File: src/rtl/program_loader_if.sv
// Byte-stream input and program-memory write port of the boot loader.
// Handshake: a byte transfers on the rising clk edge where byte_valid && byte_ready
// are both 1. byte_ready is registered in the loader and never depends on byte_valid.
// The source holds byte_in stable while byte_valid is 1 and the byte has not been taken.
interface program_loader_if #(
   parameter int ADD_WIDTH = 4,
   parameter int WIDTH     = 32
);
   logic [7:0]           byte_in;
   logic                 byte_valid;
   logic                 byte_ready;
   logic                 mem_wen;
   logic [ADD_WIDTH-1:0] mem_addr;
   logic [WIDTH-1:0]     mem_wdata;

   // Byte source / memory observer side
   modport master (
      output byte_in, byte_valid,
      input  byte_ready, mem_wen, mem_addr, mem_wdata
   );

   // Loader side
   modport slave (
      input  byte_in, byte_valid,
      output byte_ready, mem_wen, mem_addr, mem_wdata
   );
endinterface

File: src/rtl/program_loader.sv
// Boot-stage program loader: packs a little-endian byte stream into 32-bit words,
// writes them to program memory at 0..DEPTH-1, then checks a trailing XOR checksum
// byte. The CPU is held in reset (cpu_rst=0) until a load ends with a good checksum.
module program_loader #(
   parameter int DEPTH     = 16,
   parameter int ADD_WIDTH = 4,
   parameter int WIDTH     = 32
) (
   input  logic               clk,
   input  logic               rst,          // asynchronous, active low
   input  logic               load_start,   // 1-cycle pulse, wins over everything
   program_loader_if.slave    bus,
   output logic               cpu_rst,      // active-low CPU reset, 1 only in DONE
   output logic               load_done,
   output logic               load_error,
   output logic [2:0]         o_state       // FSM state for debug/checkers
);

   typedef enum logic [2:0] {
      IDLE  = 3'd0,
      LOAD  = 3'd1,
      WRITE = 3'd2,
      CHECK = 3'd3,
      DONE  = 3'd4,
      ERROR = 3'd5
   } state_t;

   localparam logic [ADD_WIDTH-1:0] LAST_ADDR = ADD_WIDTH'(DEPTH - 1);

   state_t               r_state,    w_next_state;
   logic [1:0]           r_byte_cnt, w_next_cnt;
   logic [7:0]           r_checksum, w_next_sum;
   logic [ADD_WIDTH-1:0] r_addr,     w_next_addr;
   logic [WIDTH-1:0]     r_wdata,    w_next_data;
   logic                 r_ready,    w_next_ready;
   logic                 r_wen,      w_next_wen;
   logic                 r_cpu_rst,  w_next_cpu_rst;
   logic                 r_done,     w_next_done;
   logic                 r_error,    w_next_error;
   logic                 w_accept;

   // r_ready is 1 exactly in LOAD/CHECK, so an accept can only happen in those states
   assign w_accept = bus.byte_valid && r_ready;

   // Next-state, datapath and registered-output decode
   always_comb begin
      w_next_state = r_state;
      w_next_cnt   = r_byte_cnt;
      w_next_sum   = r_checksum;
      w_next_addr  = r_addr;
      w_next_data  = r_wdata;
      if (load_start) begin
         // restart from any state; a byte offered this cycle is dropped
         w_next_state = LOAD;
         w_next_cnt   = 2'd0;
         w_next_sum   = 8'd0;
         w_next_addr  = '0;
         w_next_data  = '0;
      end else begin
         case (r_state)
            LOAD: begin
               if (w_accept) begin
                  w_next_data[{r_byte_cnt, 3'b000} +: 8] = bus.byte_in;
                  w_next_sum = r_checksum ^ bus.byte_in;
                  w_next_cnt = r_byte_cnt + 2'd1;
                  if (r_byte_cnt == 2'd3) begin
                     w_next_state = WRITE;
                  end
               end
            end
            WRITE: begin
               // last word written: address stays, never wraps back to 0
               if (r_addr == LAST_ADDR) begin
                  w_next_state = CHECK;
               end else begin
                  w_next_addr  = r_addr + 1'b1;
                  w_next_state = LOAD;
               end
            end
            CHECK: begin
               if (w_accept) begin
                  w_next_state = (bus.byte_in == r_checksum) ? DONE : ERROR;
               end
            end
            default: begin
               // IDLE, DONE, ERROR hold until load_start
            end
         endcase
      end
      w_next_ready   = (w_next_state == LOAD) || (w_next_state == CHECK);
      w_next_wen     = (w_next_state == WRITE);
      w_next_cpu_rst = (w_next_state == DONE);
      w_next_done    = (w_next_state == DONE);
      w_next_error   = (w_next_state == ERROR);
   end

   // State and registered outputs, cleared asynchronously by rst
   always_ff @(posedge clk or negedge rst) begin
      if (!rst) begin
         r_state    <= IDLE;
         r_byte_cnt <= 2'd0;
         r_checksum <= 8'd0;
         r_addr     <= '0;
         r_wdata    <= '0;
         r_ready    <= 1'b0;
         r_wen      <= 1'b0;
         r_cpu_rst  <= 1'b0;
         r_done     <= 1'b0;
         r_error    <= 1'b0;
      end else begin
         r_state    <= w_next_state;
         r_byte_cnt <= w_next_cnt;
         r_checksum <= w_next_sum;
         r_addr     <= w_next_addr;
         r_wdata    <= w_next_data;
         r_ready    <= w_next_ready;
         r_wen      <= w_next_wen;
         r_cpu_rst  <= w_next_cpu_rst;
         r_done     <= w_next_done;
         r_error    <= w_next_error;
      end
   end

   assign bus.byte_ready = r_ready;
   assign bus.mem_wen    = r_wen;
   assign bus.mem_addr   = r_addr;
   assign bus.mem_wdata  = r_wdata;
   assign cpu_rst        = r_cpu_rst;
   assign load_done      = r_done;
   assign load_error     = r_error;
   assign o_state        = r_state;

endmodule

File: src/flat_wrapper.sv
// flat-port wrapper written by rule: the top's interface ports become plain ports
module program_loader_flat 
#(
   parameter int DEPTH     = 16,
   parameter int ADD_WIDTH = 4,
   parameter int WIDTH     = 32
)
  (clk, rst, load_start, cpu_rst, load_done, load_error, o_state, bus_byte_in, bus_byte_valid, bus_byte_ready, bus_mem_wen, bus_mem_addr, bus_mem_wdata);
  program_loader_if #(.ADD_WIDTH(ADD_WIDTH), .WIDTH(WIDTH)) bus_i ();
  input  logic clk;
  input  logic rst;
  input  logic load_start;
  output logic cpu_rst;
  output logic load_done;
  output logic load_error;
  output logic [2:0] o_state;
  input wire logic [$bits(bus_i.byte_in)-1:0] bus_byte_in;
  input wire logic [$bits(bus_i.byte_valid)-1:0] bus_byte_valid;
  output wire logic [$bits(bus_i.byte_ready)-1:0] bus_byte_ready;
  output wire logic [$bits(bus_i.mem_wen)-1:0] bus_mem_wen;
  output wire logic [$bits(bus_i.mem_addr)-1:0] bus_mem_addr;
  output wire logic [$bits(bus_i.mem_wdata)-1:0] bus_mem_wdata;
  assign bus_i.byte_in = bus_byte_in;
  assign bus_i.byte_valid = bus_byte_valid;
  assign bus_byte_ready = bus_i.byte_ready;
  assign bus_mem_wen = bus_i.mem_wen;
  assign bus_mem_addr = bus_i.mem_addr;
  assign bus_mem_wdata = bus_i.mem_wdata;
  program_loader #(.DEPTH(DEPTH), .ADD_WIDTH(ADD_WIDTH), .WIDTH(WIDTH)) u_core (.clk(clk), .rst(rst), .load_start(load_start), .bus(bus_i), .cpu_rst(cpu_rst), .load_done(load_done), .load_error(load_error), .o_state(o_state));
endmodule
File: config.mk
export PLATFORM = ihp-sg13g2
export DESIGN_NAME = program_loader_flat
export DESIGN_NICKNAME = d
export VERILOG_FILES = /design/src/rtl/program_loader_if.sv /design/src/rtl/program_loader.sv /design/src/flat_wrapper.sv
export SDC_FILE = /design/constraint.sdc
export NUM_CORES = 1
export LEC_CHECK = 0
export ABC_AREA = 1
export BUFFER_PORTS_ARGS = -buffer_cell sg13g2_buf_2
export CORE_MARGIN = 30
export CORE_UTILIZATION = 30
export DETAILED_ROUTE_END_ITERATION = 10
export SLEW_MARGIN = 20
export SYNTH_ARGS = -nofsm -noshare
export SYNTH_HDL_FRONTEND = slang
export SYNTH_SLANG_ARGS = --single-unit
File: constraint.sdc
create_clock -name clk -period 1 [get_ports clk]
set_input_delay 0.1 -clock clk [delete_from_list [all_inputs] [get_ports clk]]
set_output_delay 0.1 -clock clk [all_outputs]
set_load 0.005 [all_outputs]
======== Word-level counts from Yosys, hierarchy flattened ========
Cells that the tools add are included.
storage, ports and cells
  register bits after elaboration ......... 53
  input port bits ......................... 12
  output and inout bits ................... 44
  logic and storage cells ................. 54
cells by class
  add/sub/neg operators ................... 3
  eq/ne operators ......................... 12
  shift operators ......................... 2
  multiplexer cells ....................... 20
  bitwise gates (word level) .............. 1
  reduce and logical (&&, ||, !) cells .... 7
operator list
  kind                                                                    count
  32-bit 2-to-1 mux                                                       3
  32-bit bitwise mux                                                      1
  8-bit by 7-bit variable shift with 32-bit output, first input constant  1
  8-bit by 7-bit variable part select with 32-bit output                  1
  8-bit 2-to-1 mux                                                        3
  3-bit by 2-bit == test with 1-bit output, second input constant         4
  3-bit 2-to-1 mux                                                        4
  4-bit 2-to-1 mux                                                        3
  3-bit case mux with 3 select lines                                      1
  8-bit == test                                                           1
  2-bit 2-to-1 mux                                                        4
  8-bit bitwise XOR                                                       1
  5-bit negator with 7-bit output                                         1
  3-bit by 1-bit == test with 1-bit output, second input constant         2
  3-bit == test, second input constant                                    2
  2-bit nonzero test                                                      3
  4-bit by 1-bit adder with 4-bit output, second input constant           1
  4-bit == test, second input constant                                    1
  2-bit AND reduction                                                     2
  2-bit by 1-bit adder with 2-bit output, second input constant           1
  2-bit == test, second input constant                                    1
  2-bit inequality test, second input constant                            1
  1-bit logical AND                                                       1
  1-bit logical OR                                                        1
  1-bit 2-to-1 mux                                                        1

======== Depth between registers and ports, before layout ========
Gate-level depths: netlist (run 1).
  depth in word-level cells ............... 7
  depth in mapped cells ................... 9
  gate-level depth less buffers ........... 9

======== Least setup slack after synthesis (run 1) ========
No wires, ideal clock.
  path type ............................... register -> register
  start point ............................. reg u_core.r_state[0], in the netlist u_core.o_state[0]
  end point ............................... reg u_core.r_wen, in the netlist u_core.bus.mem_wen
  setup time .............................. 0.122 ns
  arrival time ............................ 0.777 ns
  setup slack ............................. 0.101 ns
  cell stages (with the launch flop) ...... 9
  period minus slack after synthesis ...... 0.899 ns
  cells stage by stage .................... dfrbpq_1 > inv_4 > nor3_2 > nand2_2 > nor2_2 > nor2_2 > nand2b_2 > nand3_1 > nor2_1
on the way
  word-level cells in the longest chain between the ends .. 5
ends and longest elaborated chain
  what                                          RTL line               source
  start: declaration                            program_loader.sv:30   state_t r_state, w_next_state;
  start signal: assignment                      program_loader.sv:111  r_state <= w_next_state;
  3-bit 2-to-1 mux                              program_loader.sv:66   if (r_byte_cnt == 2'd3) begin
  3-bit 2-to-1 mux                              program_loader.sv:62   if (w_accept) begin
  3-bit case mux with 3 select lines (*)        program_loader.sv:60   case (r_state)
  3-bit 2-to-1 mux (*)                          program_loader.sv:52   if (load_start) begin
  3-bit by 2-bit == test with 1-bit output (*)  program_loader.sv:91   w_next_wen = (w_next_state == WRITE);
  net u_core.w_next_wen                         program_loader.sv:36   logic r_wen, w_next_wen;
  end signal: assignment                        program_loader.sv:117  r_wen <= w_next_wen;
  end: declaration                              program_loader.sv:36
The timed path passes the listed nets; every way through them passes the cells marked *.
A chain may end at the register's enable or synchronous reset.

======== Final worst setup path (run 1) ========
Ends and elaborated chain as after synthesis.

==> results of run 1 <==
-- metal layers --
| metal | GRT usage (%) | vias up |
|---|---|---|
| Metal5 | 0 | - |
| Metal4 | 0 | 0 |
| Metal3 | 6.75 | 12 |
| Metal2 | 9.47 | 872 |
| Metal1 | - | 1004 |
-- sequential cells by signal, summed over array words and instances, names as in the netlist --
name and count:
u_core.r_checksum 8, u_core.bus.mem_addr 4, u_core.bus.mem_wdata 32, u_core.r_byte_cnt 2, u_core.bus.byte_ready 1, u_core.load_error 1
u_core.cpu_rst 1, u_core.o_state 3, u_core.bus.mem_wen 1
-- worst max-delay path: cells and delay by family (launching register included) --
| family | cells | cell delay, ps |
|---|---|---|
| simple gates | 5 | 550 |
| buf+inv | 1 | 90 |
| flops | 1 | 200 |
-- power groups by stage --
stage	registers [mW]	clock network (mW)	logic, mW
2_1_floorplan	3.30	0	0.346
3_3_place_gp	3.31	0	0.648
3_5_place_dp	3.31	0	0.661
4_1_cts	3.27	0.812	0.664
5_1_grt	3.29	0.899	0.773
6_report	3.28	0.792	0.695
-- worst min path at each step --
stage	slack, ps	depth (start not counted)	to
after CTS	1	2	u_core.bus.mem_addr[3]
after global placement	260	2	u_core.bus.mem_addr[3]
after global routing	70	1	u_core.o_state[0]
final	90	1	u_core.o_state[0]
after detailed placement	260	2	u_core.bus.mem_addr[3]
after floorplan	200	0	u_core.bus.byte_ready
-- cells by family (layout without fill, tap and decap cells) --
family / Yosys count / count (layout) / share of synthesized area (%)
and+or+nand+nor: 101 / 101 / 20.2
DFF: 53 / 53 / 62.2
AOI/OAI and AO/OA: 51 / 51 / 11.1
buffers and inverters: 23 / 120 / 3.74
xor gates and xnor gates: 8 / 8 / 2.78
-- area by class of cell --
cell class,count,area (um^2)
clock buffer,9,131
clock inverter,3,16.3
fill,898,8610
timing repair buffer,88,827
sequential,53,2610
inverter,20,134
multi-input combinational,160,1460
-- cells in the mapped netlist --
library cell  count
inv_4             1
inv_2             7
nor3_2            4
nand2_1          60
nor3_1            5
xor2_1            2
nand2b_2          1
nor2_2            8
inv_1            12
nor2b_1           3
dfrbpq_1         53
nor2_1           14
nor2b_2           2
xnor2_1           6
nand3_1           2
o21ai_1          43
nand2_2           2
buf_1             2
a21oi_1           8
buf_4             1
-- timing repair --
action	4_1_cts	5_1_grt
setup buffers	0	9
resized for setup	0	18
pin swaps	1	9
setup endpoints to repair	1	40
hold buffers	0	3
hold endpoints to repair	0	1
==> impl_results.md, run 1 <==
- RSZ-0062 raised after global routing: yes
- FF-to-FF Start: u_core.o_state[0]
- WP data arrival: 1070 ps
- Setup_tns: 0 ps
- Period minus WS final: 962 ps
- Max Fclk: 1040 MHz
- DR top layer: Metal4
- Worst slew pin tran: 238 ps
- Wire length per cell: 27.9 um
- Starting Density: 30.3%
- Clock power share: 16.6%
- Worst Path Max Fanout: 5
- Yosys warning count: 1
- Pleak: 559 nW
- N_taps: 0
- Metal3 wire length: 4390 um
- Post-Synthesis Cell Area: 4170 um^2
- Commonest non-fill, non-tap cell in the layout: buf_2
- Area grow syn2layout: 24.0%
- Worst setup path start: u_core.o_state[0]
- Worst R2R Setup Slack: 40 ps
- Part of the power in registers: 68.8%
- Final hold violation count: 0
- Floorplan core area: 13800 um^2
- Residual DRC: 0
- Max clock buf depth: 2
- Post-synthesis cell type count: 20
- DPL Wire Length: 7370 um
- Cell-internal power: 3.82 mW
- Cell accounting for the most synthesized area: dfrbpq_1
- Final slew viol count: 0
- Clock Skew: 2.70 ps
- Combinational power share: 14.6%
- Mapped Cells: 236
- Share of cells above drive strength 1: 33.9%
- Clock Latency Late Sink: 240 ps
- Register area share after synthesis: 62.2%
- Design Power: 4.76 mW
- Die footprint: 31700 um^2
- Pins over their fanout limit: 0
- Worst Setup EP: u_core.bus.mem_wen
- IO Pins: 56
- Worst Path Required: 1110 ps
- Initial antenna violation count: 0
- Cell Area, Placed: 4850 um^2
- Total global-route track usage: 3.98%
- Clock tree sinks: 53
- Worst setup EP type: flop
- Top post-synthesis cells by area: dfrbpq_1 (62%), nand2_1 (10%), o21ai_1 (9.3%)
- Total CTS buffers: 9
- Final setup vio count: 0
- Largest net degree at the start of global routing: 9
- Reg clk slew, reported paths: 50 ps
- I/O Buffers: 55
- Metal2 WL: 4810 um
- Relative slew slack: 90.5%
- Die width: 178 um
- DP Worst Slack: 20.8 ps
- RD Place Congestion: 0.496
- VDD IR-drop max: 10.4 mV
- Min Hold Slack: 85.3 ps
- R2R cell count: 6
- Detailed Routing Iterations Pass 1: 4
- Synthesized area per cell: 17.7 um^2
- Crit Path Class: reg2reg
- R2R Path End: u_core.bus.mem_wen
- Non-Filler Instances: 333
- Clock Root Buffer: buf_4
- First-pass GRT wire length: 13400 um
- Yosys reg bits: 53
- PwrDens: 921 nW/um^2
- Final setup margin: 37.8 ps
- Max-cap violation count: 0
- CP max stage delay: 200 ps
- Layout Utilization: 37.6%
- Most frequent cells in the layout: buf_2 (59), nand2_1 (52), dfrbpq_1 (48)
- Worst Setup Start Kind: flop
- Total Wirelength: 9280 um
- Metal4 WL post-DR: 72 um
- Crit-path slowest cell: dfrbpq_2
- Worst Hold Class: in2async
- Critical Path, Cell by Cell: buf_2, nor3_2, nor2b_2, nand2b_2, nand3_1, nor2_1
- Via-to-Cell Ratio: 5.67
- Via count of the first global-routing pass: 1953
- Via count: 1888
- H-tree Lvls: 3
- Post-route cell area: 5170 um^2
- Switching power: 0.942 mW
- Rows: 31
- Height of the die: 178 um
- Sw Share: 19.8%
- Post-Place Cells: 309
- N_diodes: 0
- Grt total ovfl: 0
- 1st-iter DRT viols: 70
- Synthesized net count: 248
- Post-detailed-route count of antenna-violating nets: 0
- CTS tree: built
- Final Net Count: 344
- Share of the synthesized area in the top cell type: 62.2%
- Status: completed
- Post-route clock period utilization: 96.2%
No activity file was read; power rests on OpenSTA's default activity.
==> run 2: changes to the inputs <==
--- a/config.mk
+++ b/config.mk
@@ -10,6 +10,8 @@
 export CORE_MARGIN = 30
 export CORE_UTILIZATION = 30
 export DETAILED_ROUTE_END_ITERATION = 10
+export GPL_ROUTABILITY_DRIVEN = 0
+export PLACE_DENSITY_LB_ADDON = 0.2
 export SLEW_MARGIN = 20
 export SYNTH_ARGS = -nofsm -noshare
 export SYNTH_HDL_FRONTEND = slang
==> impl_results.md, run 2 (same netlist as run 1, synthesis figures left out) <==
- Worst setup EP type: flop
- FILL cells: 912 (+1.6%)
- 1st-iter DRT viols: 42 (-40%)
- First-pass GRT wire length: 14000 um (+5.1%)
- Commonest non-fill, non-tap cell in the layout: buf_2
- CTS tree: built
- Number of flip-flops in the largest register: 32 (unchanged)
- FF-to-FF Start: u_core.o_state[2]
- Crit Path Class: reg2reg
- Final slew viol count: 0 (unchanged)
- Final hold violation count: 0 (unchanged)
- Grt total ovfl: 0 (unchanged)
- Clock tree sinks: 53 (unchanged)
- CP Buf/Inv Count: 1 (unchanged)
- Period minus WS final: 956 ps (-6.39 ps)
- Post-detailed-route count of antenna-violating nets: 0 (unchanged)
- N_diodes: 0 (unchanged)
- Most frequent cells in the layout: buf_2 (58), nand2_1 (54), dfrbpq_1 (52)
- Multi-input gate area: 1460 um^2 (-0.25%)
- Via count: 1845 (-2.3%)
- Pins over their fanout limit: 0 (unchanged)
- Floorplan core area: 13800 um^2 (unchanged)
- Detailed Routing Iterations Pass 1: 3 (-1)
- PwrDens: 931 nW/um^2 (+1.1%)
- Die footprint: 31700 um^2 (unchanged)
- R2R Path End: u_core.bus.mem_wen
- Wire length per cell: 28.7 um (+3.2%)
- Via count of the first global-routing pass: 2046 (+4.8%)
- Post-route clock period utilization: 95.6% (-0.64 points)
- N_taps: 0 (unchanged)
- Crit path max-delay family: simple AND/OR/NAND/NOR gates
- Non-Filler Instances: 329 (-1.2%)
- Max Fclk: 1050 MHz (+0.67%)
- Worst Path Required: 1120 ps (about the same)
- Reg clk slew, reported paths: 50 ps (about the same)
- Max clock buf depth: 2 (unchanged)
- Final setup margin: 44.2 ps (+6.39 ps)
- RSZ-0062 raised after global routing: yes
- Clock Latency Late Sink: 240 ps (about the same)
- Cell Area, Placed: 4860 um^2 (+0.19%)
- Post-Place Cells: 310 (+0.32%)
- Final setup vio count: 0 (unchanged)
- Worst Setup Start Kind: flop
- R2R cell count: 6 (unchanged)
- Via-to-Cell Ratio: 5.61 (-1.1%)
- Total Wirelength: 9460 um (+1.9%)
- Clock Root Buffer: buf_4
- Relative slew slack: 90.9% (+0.44 points)
- Crit-path slowest cell: dfrbpq_1
- Initial antenna violation count: 0 (unchanged)
- Area grow syn2layout: 22.5%
- Setup_tns: 0 ps (unchanged)
- Residual DRC: 0 (unchanged)
- Height of the die: 178 um (unchanged)
- Share of cells above drive strength 1: 31.9% (-2.0 points)
- Post-route cell area: 5110 um^2 (-1.2%)
- Worst Path Max Fanout: 5 (unchanged)
- Worst setup path start: u_core.o_state[2]
- Worst R2R Setup Slack: 40 ps (about the same)
- I/O Buffers: 55 (unchanged)
- Final Net Count: 340 (-1.2%)
- DP Worst Slack: 35.6 ps (+14.7 ps)
- Status: completed
- Largest net degree at the start of global routing: 9 (unchanged)
- Total global-route track usage: 4.16% (+0.17 points)
- Rows: 31 (unchanged)
- DPL Wire Length: 7220 um (-2.0%)
- Worst Hold Class: in2async
- Max-cap violation count: 0 (unchanged)
- Clock Skew: 5.87 ps (+3.17 ps)
- VDD IR-drop max: 7.36 mV (-29%)
- CP max stage delay: 200 ps (about the same)
- Worst slew pin tran: 227 ps (-10.9 ps)
- IO Pins: 56 (unchanged)
- WP data arrival: 1070 ps (about the same)
- Reg area: 2600 um^2 (-0.28%)
- Die width: 178 um (unchanged)
- Total CTS buffers: 9 (unchanged)
- Critical Path, Cell by Cell: buf_1, nor3_2, nor2b_1, nand2b_2, nand3_1, nor2_1
- Pleak: 559 nW (-0.11%)
- H-tree Lvls: 3 (unchanged)
- Starting Density: 30.3% (unchanged)
-- run 2: worst max path at each step --
stage,to,slack [ps],cells past startpoint
floorplan,u_core.bus.mem_wen,100,8
finish,u_core.bus.mem_wen,40,6
global placement,u_core.bus.mem_wen,50,6
global route,u_core.bus.mem_wen,-40,8
CTS,u_core.bus.mem_wen,20,6
detailed placement,u_core.bus.mem_wen,40,6
-- run 2: worst reg2reg max path: stages, from the launching register on --
cell      delay (ps)
dfrbpq_1         200
buf_1            100
nor3_2           160
nor2b_1          140
nand2b_2         100
nand3_1           80
nor2_1            60
-- run 2: cell type report --
| type | count | area share (%) |
|---|---|---|
| clock inverters | 3 | 0.319 |
| inverters | 20 | 2.56 |
| multi-input cells | 160 | 28.5 |
| repair buffers | 84 | 15.3 |
| clock buffers | 9 | 2.56 |
| flip-flops and latches | 53 | 50.8 |
-- run 2: metal layers --
layer	track usage [%]	vias to the layer above	wire length, um	share of wire [%]
Metal4	0	0	17	0.18
Metal3	7.54	7	4740	50
Metal1	-	998	-	-
Metal5	0	-	0	0
Metal2	9.24	840	4700	50
-- run 2: report_power, final --
group / total, mW / switching, mW / internal, mW
sequential: 3.27 / 0.0921 / 3.17
clock: 0.810 / 0.468 / 0.341
combinational: 0.683 / 0.398 / 0.285
total: 4.76 / 0.958 / 3.80
-- run 2: metrics by stage --
| stage | hold WS, ps | total power [mW] | utilization [%] |
|---|---|---|---|
| floorplan | 197 | 3.65 | - |
| global route | 98.7 | 4.96 | 37.1 |
| CTS | 103 | 4.79 | 36.5 |
| global placement | 253 | 3.98 | 35.2 |
| finish | 109 | 4.76 | 37.1 |
| detailed placement | 259 | 3.99 | 35.2 |
-- run 2: what timing repair did --
item,4_1_cts,5_1_grt
hold buffers,2,0
gates resized for setup,0,10
setup buffers,0,5
endpoints found under the hold margin,1,0
setup endpoints to repair,0,33
==> run 3: changes to the inputs <==
--- a/config.mk
+++ b/config.mk
@@ -5,8 +5,8 @@
 export SDC_FILE = /design/constraint.sdc
 export NUM_CORES = 1
 export LEC_CHECK = 0
-export ABC_AREA = 1
 export BUFFER_PORTS_ARGS = -buffer_cell sg13g2_buf_2
+export CORE_ASPECT_RATIO = 1.1
 export CORE_MARGIN = 30
 export CORE_UTILIZATION = 30
 export DETAILED_ROUTE_END_ITERATION = 10
==> impl_results.md, run 3 <==
- Number of flip-flops in the largest register: 32 (unchanged)
- R2R cell count: 6 (unchanged)
- Non-Filler Instances: 355 (+7.9%)
- Largest net degree at the start of global routing: 9 (unchanged)
- Worst Path Required: 1120 ps (about the same)
- Cell-internal power: 3.54 mW (-6.9%)
- Pins over their fanout limit: 0 (unchanged)
- FF-to-FF Start: u_core.o_state[1]
- Min-delay src: load_start
- Crit Path Class: reg2reg
- WP data arrival: 1160 ps (+90 ps)
- I/O Buffers: 55 (unchanged)
- Height of the die: 187 um (+5.3%)
- Synthesized area per cell: 18.9 um^2 (+6.9%)
- Compound-Gate Fraction of Synth Area: 5.74% (-5.3 points)
- Period minus WS final: 1040 ps (+84.3 ps)
- Residual DRC: 0 (unchanged)
- Clock Latency Late Sink: 230 ps (about the same)
- Final slew viol count: 0 (unchanged)
- Worst slew pin tran: 221 ps (-5.78 ps)
- Total global-route track usage: 4.07% (-0.085 points)
- Hold worst-path end: u_core.bus.mem_wen
- Layout Utilization: 40.5% (+3.4 points)
- Rows: 33 (+6.5%)
- Worst Setup Start Kind: flop
- 1st-iter DRT viols: 77 (+83%)
- Total Wirelength: 9740 um (+3.0%)
- Design Power: 4.27 mW (-10%)
- Final hold violation count: 0 (unchanged)
- First-pass GRT wire length: 15000 um (+6.7%)
- Clock tree sinks: 53 (unchanged)
- Area grow syn2layout: 31.6%
- VDD IR-drop max: 8.51 mV (+16%)
- Simple-gate area share of the yosys netlist: 20.0% (-0.15 points)
- Most frequent cells in the layout: buf_2 (64), buf_1 (51), dfrbpq_1 (48)
- Post-synth top cells: dfrbpq_1 (53), nand2_1 (46), a21oi_1 (23), nor2b_1 (18), mux2_1 (17)
- Max-cap violation count: 0 (unchanged)
- Clock Skew: 3.96 ps (-1.91 ps)
- Top post-synthesis cells by area: dfrbpq_1 (59%), nand2_1 (7.6%), mux2_1 (7.0%)
- Synthesized net count: 246 (-0.81%)
- Worst hold stages: 2
- Final setup margin: -40.2 ps (-84.3 ps)
- Commonest non-fill, non-tap cell in the layout: buf_2
- Worst setup EP type: flop
- Worst R2R Setup Slack: -40 ps (-80 ps)
- PwrDens: 733 nW/um^2 (-21%)
- H-tree Lvls: 3 (unchanged)
- Worst Hold Class: in2reg
- Die footprint: 32900 um^2 (+4.0%)
- Largest family of logic cells by synthesized area: simple AND/OR/NAND/NOR gates
- Share of cells above drive strength 1: 41.7% (+9.8 points)
- Post-Place Cells: 337 (+8.7%)
- Register area share after synthesis: 58.7% (-3.5 points)
- Floorplan core area: 14400 um^2 (+4.3%)
- Detailed Routing Iterations Pass 1: 4 (+1)
- DPL Wire Length: 7610 um (+5.5%)
- Final setup vio count: 19 (+19)
- R2R Path End: u_core.bus.mem_wdata[28]
- Top-count cell post-synth: dfrbpq_1
- Post-synthesis cell type count: 30 (+50%)
- Pleak: 561 nW (+0.35%)
- Yosys reg bits: 53 (unchanged)
- Max clock buf depth: 2 (unchanged)
- Starting Density: 30.8% (+0.49 points)
- Post-detailed-route count of antenna-violating nets: 0 (unchanged)
- Post-synthesis xor/xnor area fraction: 5.58% (+2.8 points)
- IO Pins: 56 (unchanged)
- Switching power: 0.730 mW (-24%)
- Sw Share: 17.1% (-3.0 points)
- Die width: 176 um (-1.2%)
- CTS tree: built
- RSZ-0062 raised after global routing: yes
- Via-to-Cell Ratio: 5.38 (-4.1%)
- Via count: 1910 (+3.5%)
- Final Net Count: 366 (+7.6%)
- Yosys warning count: 1 (unchanged)
- Max Fclk: 961 MHz (-8.1%)
- Part of the power in registers: 70.5% (+1.9 points)
- Mux share of post-synthesis cell area: 6.98% (+7.0 points)
- Clock power share: 18.5% (+1.5 points)
- Post-Synthesis Cell Area: 4420 um^2 (+6.0%)
- Reg clk slew, reported paths: 50 ps (about the same)
- Relative slew slack: 91.2% (+0.23 points)
- Share of the synthesized area in the top cell type: 58.7% (-3.5 points)
- Status: complete, but fails checks
- Grt total ovfl: 0 (unchanged)
- Via count of the first global-routing pass: 2159 (+5.5%)
- Wire length per cell: 27.4 um (-4.5%)
- Total CTS buffers: 9 (unchanged)
- Cell accounting for the most synthesized area: dfrbpq_1
- Ys flop type: dfrbpq_1
- N_diodes: 0 (unchanged)
- Mapped Cells: 234 (-0.85%)
- Post-route clock period utilization: 104% (+8.4 points)
- Initial antenna violation count: 0 (unchanged)
- Failing checks: negative setup slack
- N_taps: 0 (unchanged)
- Clock Root Buffer: buf_4
- Worst Path Max Fanout: 8 (+3)
- Setup_tns: -512 ps (-512 ps)
- Combinational power share: 11.0% (-3.4 points)
## run 3: layer usage
| layer | share of wire, % | vias to the layer above | GRT usage (%) | wire length [um] |
|---|---|---|---|---|
| Metal1 | - | 1054 | - | - |
| Metal2 | 55 | 848 | 10.2 | 5360 |
| Metal3 | 44 | 8 | 6.50 | 4330 |
| Metal4 | 0.50 | 0 | 0 | 49 |
| Metal5 | 0 | - | 0 | 0 |
## run 3: what timing repair did
| action | 4_1_cts | 5_1_grt |
|---|---|---|
| hold endpoints to repair | 0 | 0 |
| pin swaps | 6 | 36 |
| hold buffers | 0 | 0 |
| setup buffers | 5 | 2 |
| endpoints found under the setup margin | 37 | 48 |
| resized for setup | 12 | 59 |
## run 3: logic make-up (layout without fill, tap and decap cells)
| kind of cell | Yosys count | count (layout) |
|---|---|---|
| buffers and inverters | 16 | 137 |
| muxes | 17 | 17 |
| xor gates and xnor gates | 17 | 17 |
| DFF | 53 | 53 |
| and+or+nand+nor | 104 | 104 |
| AOI/OAI and AO/OA | 27 | 27 |
## run 3: worst max-delay path by stage
| stage | from | cells past startpoint | endpoint | slack, ps |
|---|---|---|---|---|
| after floorplan | u_core.o_state[2] | 5 | u_core.bus.mem_wdata[24] | 9 |
| after global routing | u_core.o_state[1] | 6 | u_core.bus.mem_wdata[20] | -90 |
| after global placement | bus_byte_in[2] | 7 | u_core.bus.mem_wen | -80 |
| after detailed placement | bus_byte_in[2] | 7 | u_core.bus.mem_wen | -70 |
| after CTS | u_core.o_state[1] | 6 | u_core.bus.mem_wdata[19] | -50 |
| final | u_core.o_state[1] | 6 | u_core.bus.mem_wdata[28] | -40 |
## run 3: worst max-delay path, stage by stage (launching register included)
cell and delay (ps):
dfrbpq_2 200, or2_1 130, nor4_1 160, buf_2 120
buf_8 90, mux2_1 150, nor2b_1 70
## run 3: stage by stage
stage               hold slack (ps)  instance area, um^2  worst slack, ps
floorplan                       197                 4420             8.56
global placement                275                 5340            -77.6
detailed placement              274                 5340            -67.8
CTS                            19.6                 5580            -54.1
global route                   8.72                 5820            -89.5
finish                         26.3                 5820            -40.2
## run 3: power by group through the flow
stage,clock network (mW),logic [mW],registers (mW)
3_5_place_dp,0,0.411,3.04
4_1_cts,0.825,0.430,3.00
5_1_grt,0.899,0.523,3.01
3_3_place_gp,0,0.409,3.04
6_report,0.790,0.470,3.01
2_1_floorplan,0,0.184,3.04
## run 3: area by class of cell
class	instances	area [um^2]
fill	925	8550
sequential	53	2610
multi-input combinational	165	1930
timing repair buffer	122	1120
clock buffer	9	131
clock inverter	3	16.3
inverter	3	16.3
